### src/rtl/frame_buf_sched.sv
// Triple-buffer bank scheduler for the SDRAM frame store.
// Hands the write and read ports tear-free bank addresses and load strobes.
module frame_buf_sched #(
    parameter int unsigned FRAME_WORDS = 384000,
    parameter int unsigned BANK_STRIDE = 524288,
    parameter int unsigned ADDR_W      = 24,
    parameter int unsigned CNT_W       = 16
) (
    input  logic              clk_i,
    input  logic              rst_ni,
    input  logic              enable_i,
    input  logic              wr_frame_end_i,
    input  logic              rd_frame_start_i,
    output logic [ADDR_W-1:0] wr_addr_o,
    output logic [ADDR_W-1:0] wr_max_addr_o,
    output logic              wr_load_o,
    output logic [ADDR_W-1:0] rd_addr_o,
    output logic [ADDR_W-1:0] rd_max_addr_o,
    output logic              rd_load_o,
    output logic              rd_valid_o,
    output logic [CNT_W-1:0]  frames_written_o,
    output logic [CNT_W-1:0]  frames_dropped_o,
    output logic [CNT_W-1:0]  frames_repeated_o
);

    typedef enum logic [1:0] {IDLE, START, RUN} state_e;

    localparam logic [ADDR_W-1:0] FW = ADDR_W'(FRAME_WORDS);
    localparam logic [ADDR_W-1:0] B1 = ADDR_W'(BANK_STRIDE);
    localparam logic [ADDR_W-1:0] B2 = ADDR_W'(2 * BANK_STRIDE);

    state_e             state_q, state_d;
    logic [1:0]         w_q, w_d, r_q, r_d, l_q, l_d;
    logic               fresh_q, fresh_d;
    logic               valid_q, valid_d;
    logic               wl_q, wl_d, rl_q, rl_d;
    logic [CNT_W-1:0]   wr_cnt_q, wr_cnt_d;
    logic [CNT_W-1:0]   dr_cnt_q, dr_cnt_d;
    logic [CNT_W-1:0]   rp_cnt_q, rp_cnt_d;
    logic [ADDR_W-1:0]  wa_q, wm_q, ra_q, rm_q;

    function automatic logic [ADDR_W-1:0] base_of(input logic [1:0] b);
        case (b)
            2'd1:    base_of = B1;
            2'd2:    base_of = B2;
            default: base_of = '0;
        endcase
    endfunction

    function automatic logic [CNT_W-1:0] sat_inc(input logic [CNT_W-1:0] c);
        sat_inc = (c == '1) ? c : c + 1'b1;
    endfunction

    always_comb begin
        state_d  = state_q;
        w_d      = w_q;
        r_d      = r_q;
        l_d      = l_q;
        fresh_d  = fresh_q;
        valid_d  = valid_q;
        wl_d     = 1'b0;
        rl_d     = 1'b0;
        wr_cnt_d = wr_cnt_q;
        dr_cnt_d = dr_cnt_q;
        rp_cnt_d = rp_cnt_q;
        unique case (state_q)
            IDLE: begin
                if (enable_i) begin
                    state_d = START;
                    wl_d    = 1'b1;
                    rl_d    = 1'b1;
                end
            end
            START: state_d = RUN;
            RUN: begin
                if (!enable_i) begin
                    state_d = IDLE;
                    w_d     = 2'd0;
                    r_d     = 2'd2;
                    l_d     = 2'd1;
                    fresh_d = 1'b0;
                    valid_d = 1'b0;
                end else begin
                    if (wr_frame_end_i) begin
                        l_d      = w_q;
                        w_d      = 2'd3 - w_q - r_q;
                        fresh_d  = 1'b1;
                        valid_d  = 1'b1;
                        wl_d     = 1'b1;
                        wr_cnt_d = sat_inc(wr_cnt_q);
                        if (fresh_q) dr_cnt_d = sat_inc(dr_cnt_q);
                    end
                    // A simultaneous reader takes the frame that just closed
                    if (rd_frame_start_i) begin
                        rl_d = 1'b1;
                        if (wr_frame_end_i) begin
                            r_d     = w_q;
                            fresh_d = 1'b0;
                        end else if (fresh_q) begin
                            r_d     = l_q;
                            fresh_d = 1'b0;
                        end else begin
                            rp_cnt_d = sat_inc(rp_cnt_q);
                        end
                    end
                end
            end
            default: state_d = IDLE;
        endcase
    end

    always_ff @(posedge clk_i) begin
        if (!rst_ni) begin
            state_q  <= IDLE;
            w_q      <= 2'd0;
            r_q      <= 2'd2;
            l_q      <= 2'd1;
            fresh_q  <= 1'b0;
            valid_q  <= 1'b0;
            wl_q     <= 1'b0;
            rl_q     <= 1'b0;
            wr_cnt_q <= '0;
            dr_cnt_q <= '0;
            rp_cnt_q <= '0;
            wa_q     <= '0;
            wm_q     <= FW;
            ra_q     <= B2;
            rm_q     <= B2 + FW;
        end else begin
            state_q  <= state_d;
            w_q      <= w_d;
            r_q      <= r_d;
            l_q      <= l_d;
            fresh_q  <= fresh_d;
            valid_q  <= valid_d;
            wl_q     <= wl_d;
            rl_q     <= rl_d;
            wr_cnt_q <= wr_cnt_d;
            dr_cnt_q <= dr_cnt_d;
            rp_cnt_q <= rp_cnt_d;
            wa_q     <= base_of(w_d);
            wm_q     <= base_of(w_d) + FW;
            ra_q     <= base_of(r_d);
            rm_q     <= base_of(r_d) + FW;
        end
    end

    assign wr_addr_o         = wa_q;
    assign wr_max_addr_o     = wm_q;
    assign wr_load_o         = wl_q;
    assign rd_addr_o         = ra_q;
    assign rd_max_addr_o     = rm_q;
    assign rd_load_o         = rl_q;
    assign rd_valid_o        = valid_q;
    assign frames_written_o  = wr_cnt_q;
    assign frames_dropped_o  = dr_cnt_q;
    assign frames_repeated_o = rp_cnt_q;

endmodule
### config.mk
export PLATFORM = asap7
export DESIGN_NAME = frame_buf_sched
export DESIGN_NICKNAME = d
export VERILOG_FILES = /design/src/rtl/frame_buf_sched.sv
export SDC_FILE = /design/constraint.sdc
export NUM_CORES = 1
export LEC_CHECK = 0
export BUFFER_PORTS_ARGS = -buffer_cell BUFx2_ASAP7_75t_R
export CORE_MARGIN = 2.5
export CORE_UTILIZATION = 46
export CORNER = TC
export CTS_CLUSTER_DIAMETER = 5
export DETAILED_ROUTE_END_ITERATION = 12
export PLACE_DENSITY = 0.78
export SYNTH_ARGS = -nofsm -noshare
export SYNTH_HDL_FRONTEND = slang
export SYNTH_SLANG_ARGS = --single-unit
### constraint.sdc
# times in ps, capacitances in fF
create_clock -name clk_i -period 290 [get_ports clk_i]
set_clock_uncertainty 10 [all_clocks]
set_input_delay 29 -clock clk_i [delete_from_list [all_inputs] [get_ports clk_i]]
set_output_delay 29 -clock clk_i [all_outputs]
set_load 3 [all_outputs]
==> After elaboration in Yosys (flattened, before gate mapping) <==
Index checks and enable logic that the tools add are counted.
{ "totals": {"wordCells": 76, "romBits": 0, "ramBits": 0, "mem_count": 0, "latchBits": 0, "register_bits": 156} }
{ "classes": {"shift": 0, "div_mod_pow": 0, "n_reduce_logical": 6, "n_mux": 31, "multipliers": 0, "addsub": 7, "bitwise_logic": 5, "eq_ne": 12, "magnitude_cmp": 0} }
{ "op_table": {"columns": ["op", "n"], "rows": [
  ["$pmux W21 S2", 2],
  ["$add A16 B1 Y16 const B", 3],
  ["$add A24 B19 Y24 const B", 2],
  ["$eq A16 B16 Y1 const B", 3],
  ["$mux W24", 2],
  ["$mux W2", 12],
  ["$mux W1", 12],
  ["$eq A2 B1 Y1 const B", 3],
  ["$eq A2 B2 Y1 const B", 3],
  ["$pmux W2 S3", 1],
  ["$reduce_and A6 Y1", 1],
  ["$not A1 Y1", 5],
  ["$reduce_and A5 Y1", 1],
  ["$ne A2 B2 Y1 const B", 2],
  ["$pmux W1 S2", 2],
  ["$reduce_and A2 Y1", 2],
  ["$reduce_and A4 Y1", 1],
  ["$logic_not A2 Y1", 1],
  ["$ne A2 B1 Y1 const B", 1],
  ["$sub A2 B2 Y2", 1],
  ["$sub A2 B2 Y2 const A", 1]
]} }

==> Depth between registers and ports, before layout <==
Gate-level depths: netlist of the first run.
{ "depth": {"ltp_word": 9, "depth_mapped": 7} }

==> Worst setup path after synthesis of the first run <==
Ideal clock, no wire load.
{ "synth_path": {"path_kind": "reg2reg", "start": "register rp_cnt_q[2] (netlist: frames_repeated_o[2])", "end": "register rp_cnt_q[7] (netlist: frames_repeated_o[7])", "stages_incl_launch_ff": 7, "n_path_buf": 1, "period_less_slack_ps": 288.0, "setup_time_ps": 20.2, "arrival_time_ps": 257.9, "path_slack_ps": 2.0, "cell_sequence": "DFFHQNx1 -> OR5x1 -> OR2x2 -> OR3x2 -> BUFx12f -> NAND3x2 -> AND3x2"} }
{ "synth_via": {"elab_chain_cells": 3, "elab_cells_between_ends": 4, "cone_classes": "1 x add/sub; 1 x eq/ne; 1 x bitwise; 1 x reduce/logical"} }
{ "synth_lines": {"columns": ["item", "line_no", "text"], "rows": [
  ["from (decl)", "39", "logic [CNT_W-1:0] rp_cnt_q, rp_cnt_d;"],
  ["from (signal assigned)", "140", "rp_cnt_q <= rp_cnt_d;"],
  ["parallel branches: the longest is 3 deep, another holds $add A16 B1 Y16", null, null]
]} }
Several ways; the timed one is not identified.
A chain may end at the register's enable or synchronous reset.

==> Worst setup path after layout of the first run <==
{ "layout_path": {"start": "register rp_cnt_q[1] (netlist: frames_repeated_o[1])", "end": "register rp_cnt_q[7] (netlist: frames_repeated_o[7])"} }
The elaborated chain is that of the path after synthesis.

==> results.txt, run 1 <==
The number of antenna diodes is 0, and the async set-or-reset flop fraction in the synthesized netlist is 0. The shortest clock period the worst path allows after layout was 284 ps; the number of sinks driven by the clock tree was 64. The clock root buffer was BUFx4_ASAP7_75t_R. Gates resized during post-CTS repair numbered 0.

The setup path with the least slack is of type flip-flop to flip-flop. The clock latency on the worst-skew pair was 62 ps. The tools report the via count of the first global-routing pass as 3715. For the via count, the log shows 3978.

The total overflow left after global routing is 0. The worst-path maximum fanout was 6; the number of violations reported at the end of detailed-routing iteration 0 was 107. The share of total power consumed by net switching is 0.263. The number of buffers created by CTS is 9.

The total global routing track utilization is 0.0596, and the final net count is 575. The run gives 3 as the H-tree depth reported by CTS. The residual antenna-violating net count after detailed routing is 0, and the signed area change from the synthesized netlist to the final layout is 15.7%. The run gives 0.516 as the sequential fraction of design power.

At the worst endpoint, the required time is 329 ps. The tools report the fraction of power consumed by combinational cells as 0.098. The startpoint kind of the worst setup timing path was a flip-flop. IR analysis of the VDD net gives a maximum drop of 3.26 mV.

Setup repair after global routing could not meet its margin everywhere. The number of endpoints with negative hold slack in the final report was 0; the maximum clock insertion buffer count was 2. For the number of ports placed on the die boundary, the log shows 152.

The signal on the critical path passes through OR5x1 > OR2x2 > OR3x2 > NAND3x2 > AND3x2. The final count of pins violating max slew was 0. For this block, wires on M2 add up to 429 µm.

The tools report the Yosys warning count as 1. The tools report the post-placement setup slack as -2.48 ps. The core region is 113 µm².

The run finished with clean final reports. Dividing the detail-routed wire length by the instance count gives 1.96 µm. The run gives 0 as the count of maximum capacitance violations.

The gate count after technology mapping was 469; the total DRC errors in the routed layout was 0. Wire segments on M3 add up to 555 µm in the final route. Measured along the x axis, the die boundary spans 15.8 µm.

Once routing completed, OpenROAD measured the worst setup slack at 6.40 ps. The number of buffers and inverters on the critical path is 0. The logs give 1.28 mm for the wire length reported by the detailed router and 26 for the maximum number of pins on one net before global-route repair. In this run the power spent charging and discharging nets is 134 µW. The number of iterations in the first detailed-routing pass was 3; the number of distinct standard cells referenced by the synthesized netlist was 33. For hold timing, the worst endpoint is l_q[0]. Dividing total power by cell area gives a power density of 8220 nW/µm². The clock network fraction of total power was 0.386. TritonCTS built the clock tree.

The highest clock rate came out at 3530 MHz. The run gives 0.677 as the headroom to the max-slew limit. The count of cells along the worst hold path was 3. The worst hold path belongs to the class input pin to flip-flop. Using the TritonRoute via totals, the vias-per-cell ratio works out to 6.10. Static power due to leakage: 61.2 nW. The tools report the launch point of the worst reg-to-reg path as frames_repeated_o[1].

The first global-routing pass estimated 1.92 mm of wire. For the initial core utilization, the log shows 0.476. Internal power comes to 377 µW. The run gives 0 as the total of endpoints with negative setup slack in the final report. The number of cells on the worst reg-to-reg path is 5. In this run the critical register-to-register path is captured at frames_repeated_o[7]. The most common cell after layout, fill and taps aside was TIELOx1_ASAP7_75t_R.

The run gives 6 ps as the worst-case register-to-register setup slack. The synthesized flop and latch total is 64. In the layout the commonest cells are 74 x TIELOx1_ASAP7_75t_R, 67 x INVx1_ASAP7_75t_R, 66 x BUFx2_ASAP7_75t_R.

The cell family contributing the most delay on the critical path is simple AND/OR/NAND/NOR gates. The highest-delay cell along the critical path is DFFHQNx1_ASAP7_75t_R. Wire segments on M4 add up to 192 µm in the final route. The fraction of layout cells with a size suffix above 1 works out to 0.354. Post-synthesis average cell area: 0.115 µm².

The tightest hold path in the finished design has a slack of 9.31 ps. The floorplan step defined a die boundary enclosing 250 µm². The synthesized netlist occupies a cell area of 53.8 µm². In the final timing run, aggregate negative setup slack is 0 ps. Clock slew seen by the registers of the worst setup and hold paths: 21 ps. Post-detailed-placement half-perimeter wirelength: 1.06 mm. In this run the most critical hold path is launched from rst_ni.

The slew of the pin with the lowest slew margin came out at 103 ps. The sequential area share after synthesis was 0.347; the largest incremental delay on the critical path was 64 ps. The count of input and output buffers was 63. Among all flip-flop cells after synthesis, the most frequent one is DFFHQNx1_ASAP7_75t_R. The final weighted congestion in routability-driven placement was 0.544; the power consumption was 512 µW. The die is 15.8 µm tall. Data arrives at the worst endpoint at 323 ps. The worst setup path is captured at a flip-flop. The portion of the clock cycle consumed by the worst path in the final layout is 0.978, and the standard-cell row count is 39.
## Yosys cell counts (2+ instances only)
library cell | number | area, µm²
AND2x2_ASAP7_75t_R | 20 | 1.75
AND3x1_ASAP7_75t_R | 22 | 1.92
AND3x2_ASAP7_75t_R | 2 | 0.204
AND4x1_ASAP7_75t_R | 8 | 0.816
AND5x1_ASAP7_75t_R | 2 | 0.233
AO21x1_ASAP7_75t_R | 18 | 1.57
AO32x1_ASAP7_75t_R | 4 | 0.467
AOI211x1_ASAP7_75t_R | 5 | 0.875
AOI21x1_ASAP7_75t_R | 3 | 0.350
BUFx2_ASAP7_75t_R | 101 | 7.36
DFFHQNx1_ASAP7_75t_R | 64 | 18.7
INVx1_ASAP7_75t_R | 67 | 2.93
INVx2_ASAP7_75t_R | 2 | 0.117
NAND2x1_ASAP7_75t_R | 14 | 1.22
NOR2x1_ASAP7_75t_R | 15 | 1.31
NOR3x1_ASAP7_75t_R | 5 | 0.802
OA211x2_ASAP7_75t_R | 17 | 1.98
OA21x2_ASAP7_75t_R | 13 | 1.33
OAI21x1_ASAP7_75t_R | 16 | 1.87
OR2x2_ASAP7_75t_R | 12 | 1.05
OR3x1_ASAP7_75t_R | 14 | 1.22
OR4x1_ASAP7_75t_R | 20 | 2.04
OR5x1_ASAP7_75t_R | 4 | 0.467
XNOR2x2_ASAP7_75t_R | 11 | 1.76
XOR2x2_ASAP7_75t_R | 2 | 0.321
## worst max-delay path by stage
stage               cells after the start               endpoint  slack (ps)                   from
floorplan                               6   frames_repeated_o[7]           2   frames_repeated_o[2]
global placement                        5   frames_repeated_o[7]           3   frames_repeated_o[1]
detailed placement                      5   frames_repeated_o[7]          -2   frames_repeated_o[1]
CTS                                     5   frames_repeated_o[7]           1   frames_repeated_o[1]
global route                            6  frames_repeated_o[12]          -2  frames_repeated_o[11]
finish                                  5   frames_repeated_o[7]           6   frames_repeated_o[1]
## sequential cells by signal, indices dropped and copies added (netlist names)
signal and flops:
wr_addr_o 2, state_q 2, fresh_q 1, frames_written_o 16
r_q 2, frames_repeated_o 16, rd_valid_o 1, l_q 2
w_q 2, wr_load_o 1, rd_max_addr_o 2, rd_load_o 1
frames_dropped_o 16
## worst min-delay path, cell delays in order
cell and delay, ps:
BUFx2_ASAP7_75t_R 16, BUFx3_ASAP7_75t_R 32, NAND2x1_ASAP7_75t_R 14
## layer usage
metal	GRT usage	share of wire	vias up
M1	-	-	1581
M2	0.115	0.34	2015
M3	0.112	0.44	293
M4	0.0392	0.15	89
M5	0.0276	0.077	0
M6	0	0	0
M7	0	0	-
## metrics by stage
| stage | utilization | std cells | cell area [µm²] |
|---|---|---|---|
| after floorplan | - | 555 | 57.6 |
| after global placement | 0.532 | 632 | 60.1 |
| after detailed placement | 0.532 | 632 | 60.1 |
| after CTS | 0.550 | 651 | 62.2 |
| after global routing | 0.550 | 652 | 62.3 |
| final | 0.550 | 652 | 62.3 |
## layout make-up
type | count | area [µm²]
timing repair buffer | 106 | 8.31
clock buffer | 14 | 1.68
tap | 78 | 2.27
multi-input combinational | 232 | 24.4
clock inverter | 1 | 0.0729
tie | 88 | 3.85
sequential | 64 | 18.7
inverter | 69 | 3.05
fill | 634 | 50.9
## power by group through the flow
stage               Sequential (mW)  Combinational [mW]  Clock (mW)
CTS                           0.264              0.0479       0.198
global route                  0.264              0.0535       0.208
global placement              0.275              0.0469           0
floorplan                     0.275              0.0613           0
finish                        0.264              0.0500       0.197
detailed placement            0.275              0.0471           0
## cells by family (layout without fill, tap and decap cells)
family | Yosys count | count (layout) | share of synthesized area
buffers and inverters | 172 | 190 | 0.200
AND/OR/NAND/NOR | 141 | 142 | 0.252
AO/OA/AOI/OAI | 77 | 77 | 0.161
flip-flops | 64 | 64 | 0.347
XOR/XNOR | 13 | 13 | 0.0387
other | 2 | 88 | 0.00163
## timing repair
action	4_1_cts	5_1_grt
gates cloned	0	1
endpoints found under the hold margin	4	0
setup buffers	1	0
pin swaps	1	1
hold buffers	3	0
setup endpoints to repair	1	2
No activity file was read; power rests on OpenSTA's default activity.
==> run 2, diff against run 1 <==
Settings changed: BUFFER_PORTS_ARGS -buffer_cell BUFx2_ASAP7_75t_R to default, CORE_UTILIZATION 46 to 50, DONT_BUFFER_PORTS from default to 1, PLACE_DENSITY 0.78 to 0.7.
==> run 2 against run 1 <==
- clock power decreased by 25%
- first-iteration DRC count fell by 34%
- maximum frequency down 0.54%
- sequential power hardly changed
- setup slack got worse by 1.5 ps
- critical path type unchanged
- largest power group unchanged
==> results.txt, run 2 (same netlist as run 1, synthesis figures left out) <==
The post-detailed-placement half-perimeter wirelength is 1.01 mm (was 1.06 mm). Category of the critical setup timing path: flip-flop to flip-flop (unchanged). The placed cell count came out at 561 (was 632). For the total of endpoints with negative setup slack in the final report, the log shows 0 (unchanged).

The type of element capturing the critical path is a flip-flop (unchanged). The worst-path maximum fanout came out at 11 (was 6). Post-cts resize count: 0 (unchanged). The count of maximum capacitance violations came out at 0 (unchanged).

The number of buffer and inverter stages on the critical path works out to 1 (was 0). The maximum number of pins on one net before global-route repair came out at 51 (was 26). The placeable core region was 103 µm² (was 113 µm²). The worst vdd rail ir drop is 3.33 mV (was 3.26 mV). The tools report the highest clock rate as 3510 MHz (was 3530 MHz).

X dimension of the die: 15.4 µm (was 15.8 µm). The run gives 0 (unchanged) as the leftover overflow at the end of global routing. For the clock latency on the worst-skew pair, the log shows 63 ps (was 62 ps).

Signed area change from the synthesized netlist to the final layout: 6.34% (was 15.7%). The vertical die dimension is 15.4 µm (was 15.8 µm), and the slew of the pin with the lowest slew margin is 163 ps (was 103 ps). The H-tree depth reported by CTS came out at 3 (unchanged).

The fraction of layout cells with a size suffix above 1 was 0.279 (was 0.354). The number of buffers created by CTS is 9 (unchanged), and the total global routing track utilization is 0.0610 (was 0.0596). The die area was 236 µm² (was 250 µm²). The run gives 1.82 mm (was 1.92 mm) as the global-route wire length before repair. The via count of the first global-routing pass is 3457 (was 3715), and the core occupancy in the finished layout is 0.555 (was 0.550).

The standard-cell row count was 37 (was 39); the final count of pins violating max slew was 0 (unchanged). The detailed-route vias per instance works out to 6.27 (was 6.10). Largest incremental delay on the critical path: 60 ps (was 64 ps).

The tools report the post-placement setup slack as 8.65 ps (was -2.48 ps). The data required time of the critical path is 338 ps (was 329 ps), and the portion of the clock cycle consumed by the worst path in the final layout is 0.983 (was 0.978). The final standard cell count with taps included and fillers excluded came out at 587 (was 652). For the number of ports placed on the die boundary, the log shows 152 (unchanged). The data arrival time of the critical path was 334 ps (was 323 ps); the per-cell routed wire length was 2.12 µm (was 1.96 µm). The setup slack of the critical path after layout is 4.87 ps (was 6.40 ps), and the headroom to the max-slew limit is 0.490 (was 0.677).

The run finished with clean final reports. Setup repair after global routing left no endpoint under its margin. The shortest clock period the worst path allows after layout works out to 285 ps (was 284 ps).

The classification of the worst-slack hold path is input pin to flip-flop (unchanged). The top cell family by delay on the critical path was simple AND/OR/NAND/NOR gates (unchanged). Residual antenna-violating net count after detailed routing: 0 (unchanged). The number of iterations in the first detailed-routing pass was 4 (was 3); the maximum clock insertion buffer count was 2 (unchanged).

The tools report the clock root buffer as BUFx2_ASAP7_75t_R (was BUFx4_ASAP7_75t_R). The worst slack on hold paths is 8.43 ps (was 9.31 ps). The run gives 71 (was 107) as the number of violations reported at the end of detailed-routing iteration 0. Most frequent cells in the layout: 74 x TIELOx1_ASAP7_75t_R, 67 x INVx1_ASAP7_75t_R, 64 x DFFHQNx1_ASAP7_75t_R (was 74 x TIELOx1_ASAP7_75t_R, 67 x INVx1_ASAP7_75t_R, 66 x BUFx2_ASAP7_75t_R).

For the initial core utilization, the log shows 0.522 (was 0.476). The tools report the startpoint kind of the worst setup timing path as a flip-flop (unchanged). The static power due to leakage came out at 52.3 nW (was 61.2 nW). The number of endpoints with negative hold slack in the final report is 0 (unchanged), and the clock slew seen by the registers of the worst setup and hold paths is 34 ps (was 21 ps). The run gives 515 (was 575) as the final net count. Cells along the critical path: OR5x1 > OR2x2 > OR3x2 > BUFx3 > AO21x1 > AND3x1 (was OR5x1 > OR2x2 > OR3x2 > NAND3x2 > AND3x2).

For the total DRC errors in the routed layout, the log shows 0 (unchanged). TritonCTS built the clock tree. The highest-delay cell along the critical path was DFFHQNx1_ASAP7_75t_R (unchanged). The power per unit of standard cell area was 8040 nW/µm² (was 8220 nW/µm²); the number of antenna diodes was 0 (unchanged). For the final weighted congestion in routability-driven placement, the log shows 0.552 (was 0.544). The most common cell after layout, fill and taps aside is TIELOx1_ASAP7_75t_R (unchanged). The wire length reported by the detailed router was 1.24 mm (was 1.28 mm); the via count was 3680 (was 3978).

The final sum of negative setup slack is 0 ps (unchanged), and the count of input and output buffers is 0 (was 63). The tools report the number of sinks driven by the clock tree as 64 (unchanged).
==> run 2: cell type report <==
type | count | area, µm²
fillers | 592 | 45.8
clock buffers | 14 | 1.20
multi-input cells | 231 | 24.3
well taps | 74 | 2.16
repair buffers | 47 | 4.01
inverters | 69 | 3.05
tie cells | 88 | 3.85
flip-flops and latches | 64 | 18.7
==> run 2: worst register-to-register path: stages, from the launching register on <==
cell	delay, ps
DFFHQNx1_ASAP7_75t_R	60
OR5x1_ASAP7_75t_R	56
OR2x2_ASAP7_75t_R	29
OR3x2_ASAP7_75t_R	56
BUFx3_ASAP7_75t_R	34
AO21x1_ASAP7_75t_R	21
AND3x1_ASAP7_75t_R	17
==> run 2: per-stage QoR <==
stage	instance area, µm²	power (mW)
floorplan	57.6	0.336
global placement	55.1	0.316
detailed placement	55.1	0.316
CTS	57.0	0.460
global route	57.2	0.475
finish	57.2	0.460
==> run 2: where the power goes <==
part	internal, mW	switching (mW)
registers	0.262	0.00178
clock network	0.0616	0.0861
logic	0.00994	0.0391
total	0.333	0.127
==> run 2: path summary, 6_finish.rpt <==
path / startpoint / endpoint / slack [ps] / cells past startpoint
max: frames_repeated_o[3] / frames_repeated_o[1] / 5 / 6
min: enable_i / w_q[0] / 8 / 4
max reg2reg: frames_repeated_o[3] / frames_repeated_o[1] / 5 / 6
min reg2reg: frames_dropped_o[15] / frames_dropped_o[15] / 48 / 1
==> run 2: metal layers <==
layer	routed length, µm	global-route usage
M6	0	0
M2	424	0.115
M3	523	0.113
M7	0	0
M4	176	0.0390
M5	117	0.0329
==> run 2: repair_timing <==
item | in CTS | in global routing
setup buffers | 0 | 1
hold buffers | 9 | 2
setup endpoints to repair | 0 | 1
hold endpoints to repair | 52 | 3
==> run 3, diff against run 2 <==
Settings changed: CORE_MARGIN 2.5 to 3, REMOVE_ABC_BUFFERS from default to 1.
==> run 3 against run 2 <==
- sequential share of layout area down 1.0 points
- maximum frequency increased by 0.35%
- critical path type unchanged
- routed wire length up 4.9%
==> results.txt, run 3 (same netlist as run 1, synthesis figures left out) <==
The portion of the clock cycle consumed by the worst path in the final layout was 0.980 (was 0.983); the per-cell routed wire length was 2.21 µm (was 2.12 µm). Clock root buffer: BUFx2_ASAP7_75t_R (unchanged). Sequential fraction of design power: 0.429 (was 0.572).

The data arrival time of the critical path was 326 ps (was 334 ps). The clock slew seen by the registers of the worst setup and hold paths was 35 ps (was 34 ps); the total global routing track utilization was 0.0558 (was 0.0610). For the initial core utilization, the log shows 0.522 (unchanged). The run gives 614 µW (was 460 µW) as the power consumption. Total of endpoints with negative setup slack in the final report: 0 (unchanged). The H-tree depth reported by CTS is 3 (unchanged), and the worst-path maximum fanout is 12 (was 11).

The detailed-route vias per instance is 6.29 (was 6.27), and the post-placement setup slack is 7.86 ps (was 8.65 ps). The final count of pins violating max slew was 0 (unchanged). Most frequent cells in the layout: 74 x TIELOx1_ASAP7_75t_R, 67 x INVx1_ASAP7_75t_R, 63 x DFFHQNx1_ASAP7_75t_R (was 74 x TIELOx1_ASAP7_75t_R, 67 x INVx1_ASAP7_75t_R, 64 x DFFHQNx1_ASAP7_75t_R). Clock network fraction of total power: 0.491 (was 0.321). For the internal power summed over all cells, the log shows 469 µW (was 333 µW). The static power due to leakage is 55.9 nW (was 52.3 nW). The type of element capturing the critical path was a flip-flop (unchanged). Category of the critical setup timing path: flip-flop to flip-flop (unchanged). The fraction of layout cells with a size suffix above 1 came out at 0.289 (was 0.279). The vertical die dimension is 16.4 µm (was 15.4 µm). Number of buffers created by CTS: 9 (unchanged). The logs give 590 (was 587) for the final standard cell count with taps included and fillers excluded and 55.2 µm² (was 55.1 µm²) for the total placed instance area.

The via count of the first global-routing pass was 3429 (was 3457). The run gives 0 (unchanged) as the number of antenna diodes. The slew of the pin with the lowest slew margin was 176 ps (was 163 ps). The most common cell after layout, fill and taps aside is TIELOx1_ASAP7_75t_R (unchanged). The number of buffer and inverter stages on the critical path is 0 (was 1), and the number of violations reported at the end of detailed-routing iteration 0 is 54 (was 71).

The maximum clock insertion buffer count is 2 (unchanged). The power per unit of standard cell area came out at 10400 nW/µm² (was 8040 nW/µm²). The run gives 268 µm² (was 236 µm²) as the die area. The run gives 59.2 µm² (was 57.2 µm²) as the total non-filler cell area in the finished layout. TritonCTS built the clock tree.

Share of total power consumed by net switching: 0.236 (was 0.276). The highest-delay cell along the critical path was DFFHQNx1_ASAP7_75t_R (unchanged). The tools report the number of sinks driven by the clock tree as 64 (unchanged).

The run gives 0 (unchanged) as the total DRC errors in the routed layout. The fraction of power consumed by combinational cells was 0.080 (was 0.107). For the post-detailed-placement half-perimeter wirelength, the log shows 1.07 mm (was 1.01 mm). The shortest clock period the worst path allows after layout was 284 ps (was 285 ps); the number of endpoints with negative hold slack in the final report was 0 (unchanged). The tools report the setup slack of the critical path after layout as 5.85 ps (was 4.87 ps). The via count is 3711 (was 3680). The count of input and output buffers is 0 (unchanged), and the headroom to the max-slew limit is 0.451 (was 0.490). The signed area change from the synthesized netlist to the final layout is 9.92% (was 6.34%).

The wire length reported by the detailed router was 1.30 mm (was 1.24 mm); the largest incremental delay on the critical path was 59 ps (was 60 ps). Cells along the critical path: OR5x1 > OR2x2 > OR3x2 > NAND3x2 > AND3x2 (was OR5x1 > OR2x2 > OR3x2 > BUFx3 > AO21x1 > AND3x1). The number of ports placed on the die boundary is 152 (unchanged), and the residual antenna-violating net count after detailed routing is 0 (unchanged).

Setup repair after global routing could not meet its margin everywhere. The number of iterations in the first detailed-routing pass was 4 (unchanged). The run gives 4.93 ps (was 8.43 ps) as the worst slack on hold paths. The run gives 103 µm² (unchanged) as the placeable core region.

The highest clock rate came out at 3520 MHz (was 3510 MHz). Startpoint kind of the worst setup timing path: a flip-flop (unchanged). The logs give 145 µW (was 127 µW) for the switching component of the power and 332 ps (was 338 ps) for the data required time of the critical path. The final net count was 516 (was 515). The number of fill cells in the layout was 573 (was 592). For the global-route wire length before repair, the log shows 1.87 mm (was 1.82 mm). The standard-cell row count was 37 (unchanged); the leftover overflow at the end of global routing was 0 (unchanged). The x dimension of the die is 16.4 µm (was 15.4 µm), and the count of maximum capacitance violations is 0 (unchanged). The logs give 51 (unchanged) for the maximum number of pins on one net before global-route repair and 65 ps (was 63 ps) for the clock latency on the worst-skew pair.

The final weighted congestion in routability-driven placement was 0.551 (was 0.552); the final sum of negative setup slack was 0 ps (unchanged). Top cell family by delay on the critical path: simple AND/OR/NAND/NOR gates (unchanged). For the placed cell count, the log shows 561 (unchanged). The tools report the worst vdd rail ir drop as 4.42 mV (was 3.33 mV). Classification of the worst-slack hold path: input pin to flip-flop (unchanged).

The run finished with clean final reports. Core occupancy in the finished layout: 0.574 (was 0.555).
==> run 3: worst paths after layout <==
kind,from,endpoint,slack [ps],cells past startpoint
hold / removal,rd_frame_start_i,frames_repeated_o[11],5,3
setup / recovery,frames_repeated_o[4],frames_repeated_o[7],6,5
hold reg to reg,frames_written_o[15],frames_written_o[15],46,1
setup reg to reg,frames_repeated_o[4],frames_repeated_o[7],6,5
==> run 3: layout make-up <==
type | instances | area, µm² | area share
inverter | 69 | 3.06 | 0.0518
multi-input combinational | 231 | 24.3 | 0.411
clock inverter | 1 | 0.102 | 0.00173
tie | 88 | 3.85 | 0.0651
timing repair buffer | 48 | 4.16 | 0.0702
clock buffer | 15 | 2.81 | 0.0476
sequential | 64 | 18.7 | 0.316
tap | 74 | 2.16 | 0.0365
==> run 3: power by group through the flow <==
| stage | registers, mW | logic, mW | clock network [mW] |
|---|---|---|---|
| 2_1_floorplan | 0.275 | 0.0364 | 0 |
| 3_3_place_gp | 0.275 | 0.0403 | 0 |
| 3_5_place_dp | 0.275 | 0.0404 | 0 |
| 4_1_cts | 0.263 | 0.0460 | 0.304 |
| 5_1_grt | 0.263 | 0.0530 | 0.312 |
| 6_report | 0.263 | 0.0492 | 0.301 |
==> run 3: tightest hold or removal path, stage by stage <==
cell and delay [ps]:
AND3x2_ASAP7_75t_R 20, AND4x2_ASAP7_75t_R 25, AO32x1_ASAP7_75t_R 21
==> run 3: layer usage <==
layer | track usage | vias up | routed length, µm
M1 | - | 1462 | -
M2 | 0.101 | 1882 | 418
M3 | 0.101 | 284 | 538
M4 | 0.0508 | 83 | 262
M5 | 0.0238 | 0 | 83
M6 | 0 | 0 | 0
M7 | 0 | - | 0
==> run 3: what timing repair did <==
action | 4_1_cts | 5_1_grt
setup endpoints to repair | 0 | 6
hold buffers | 9 | 2
resized for setup | 0 | 4
setup buffers | 0 | 2
hold endpoints to repair | 56 | 2
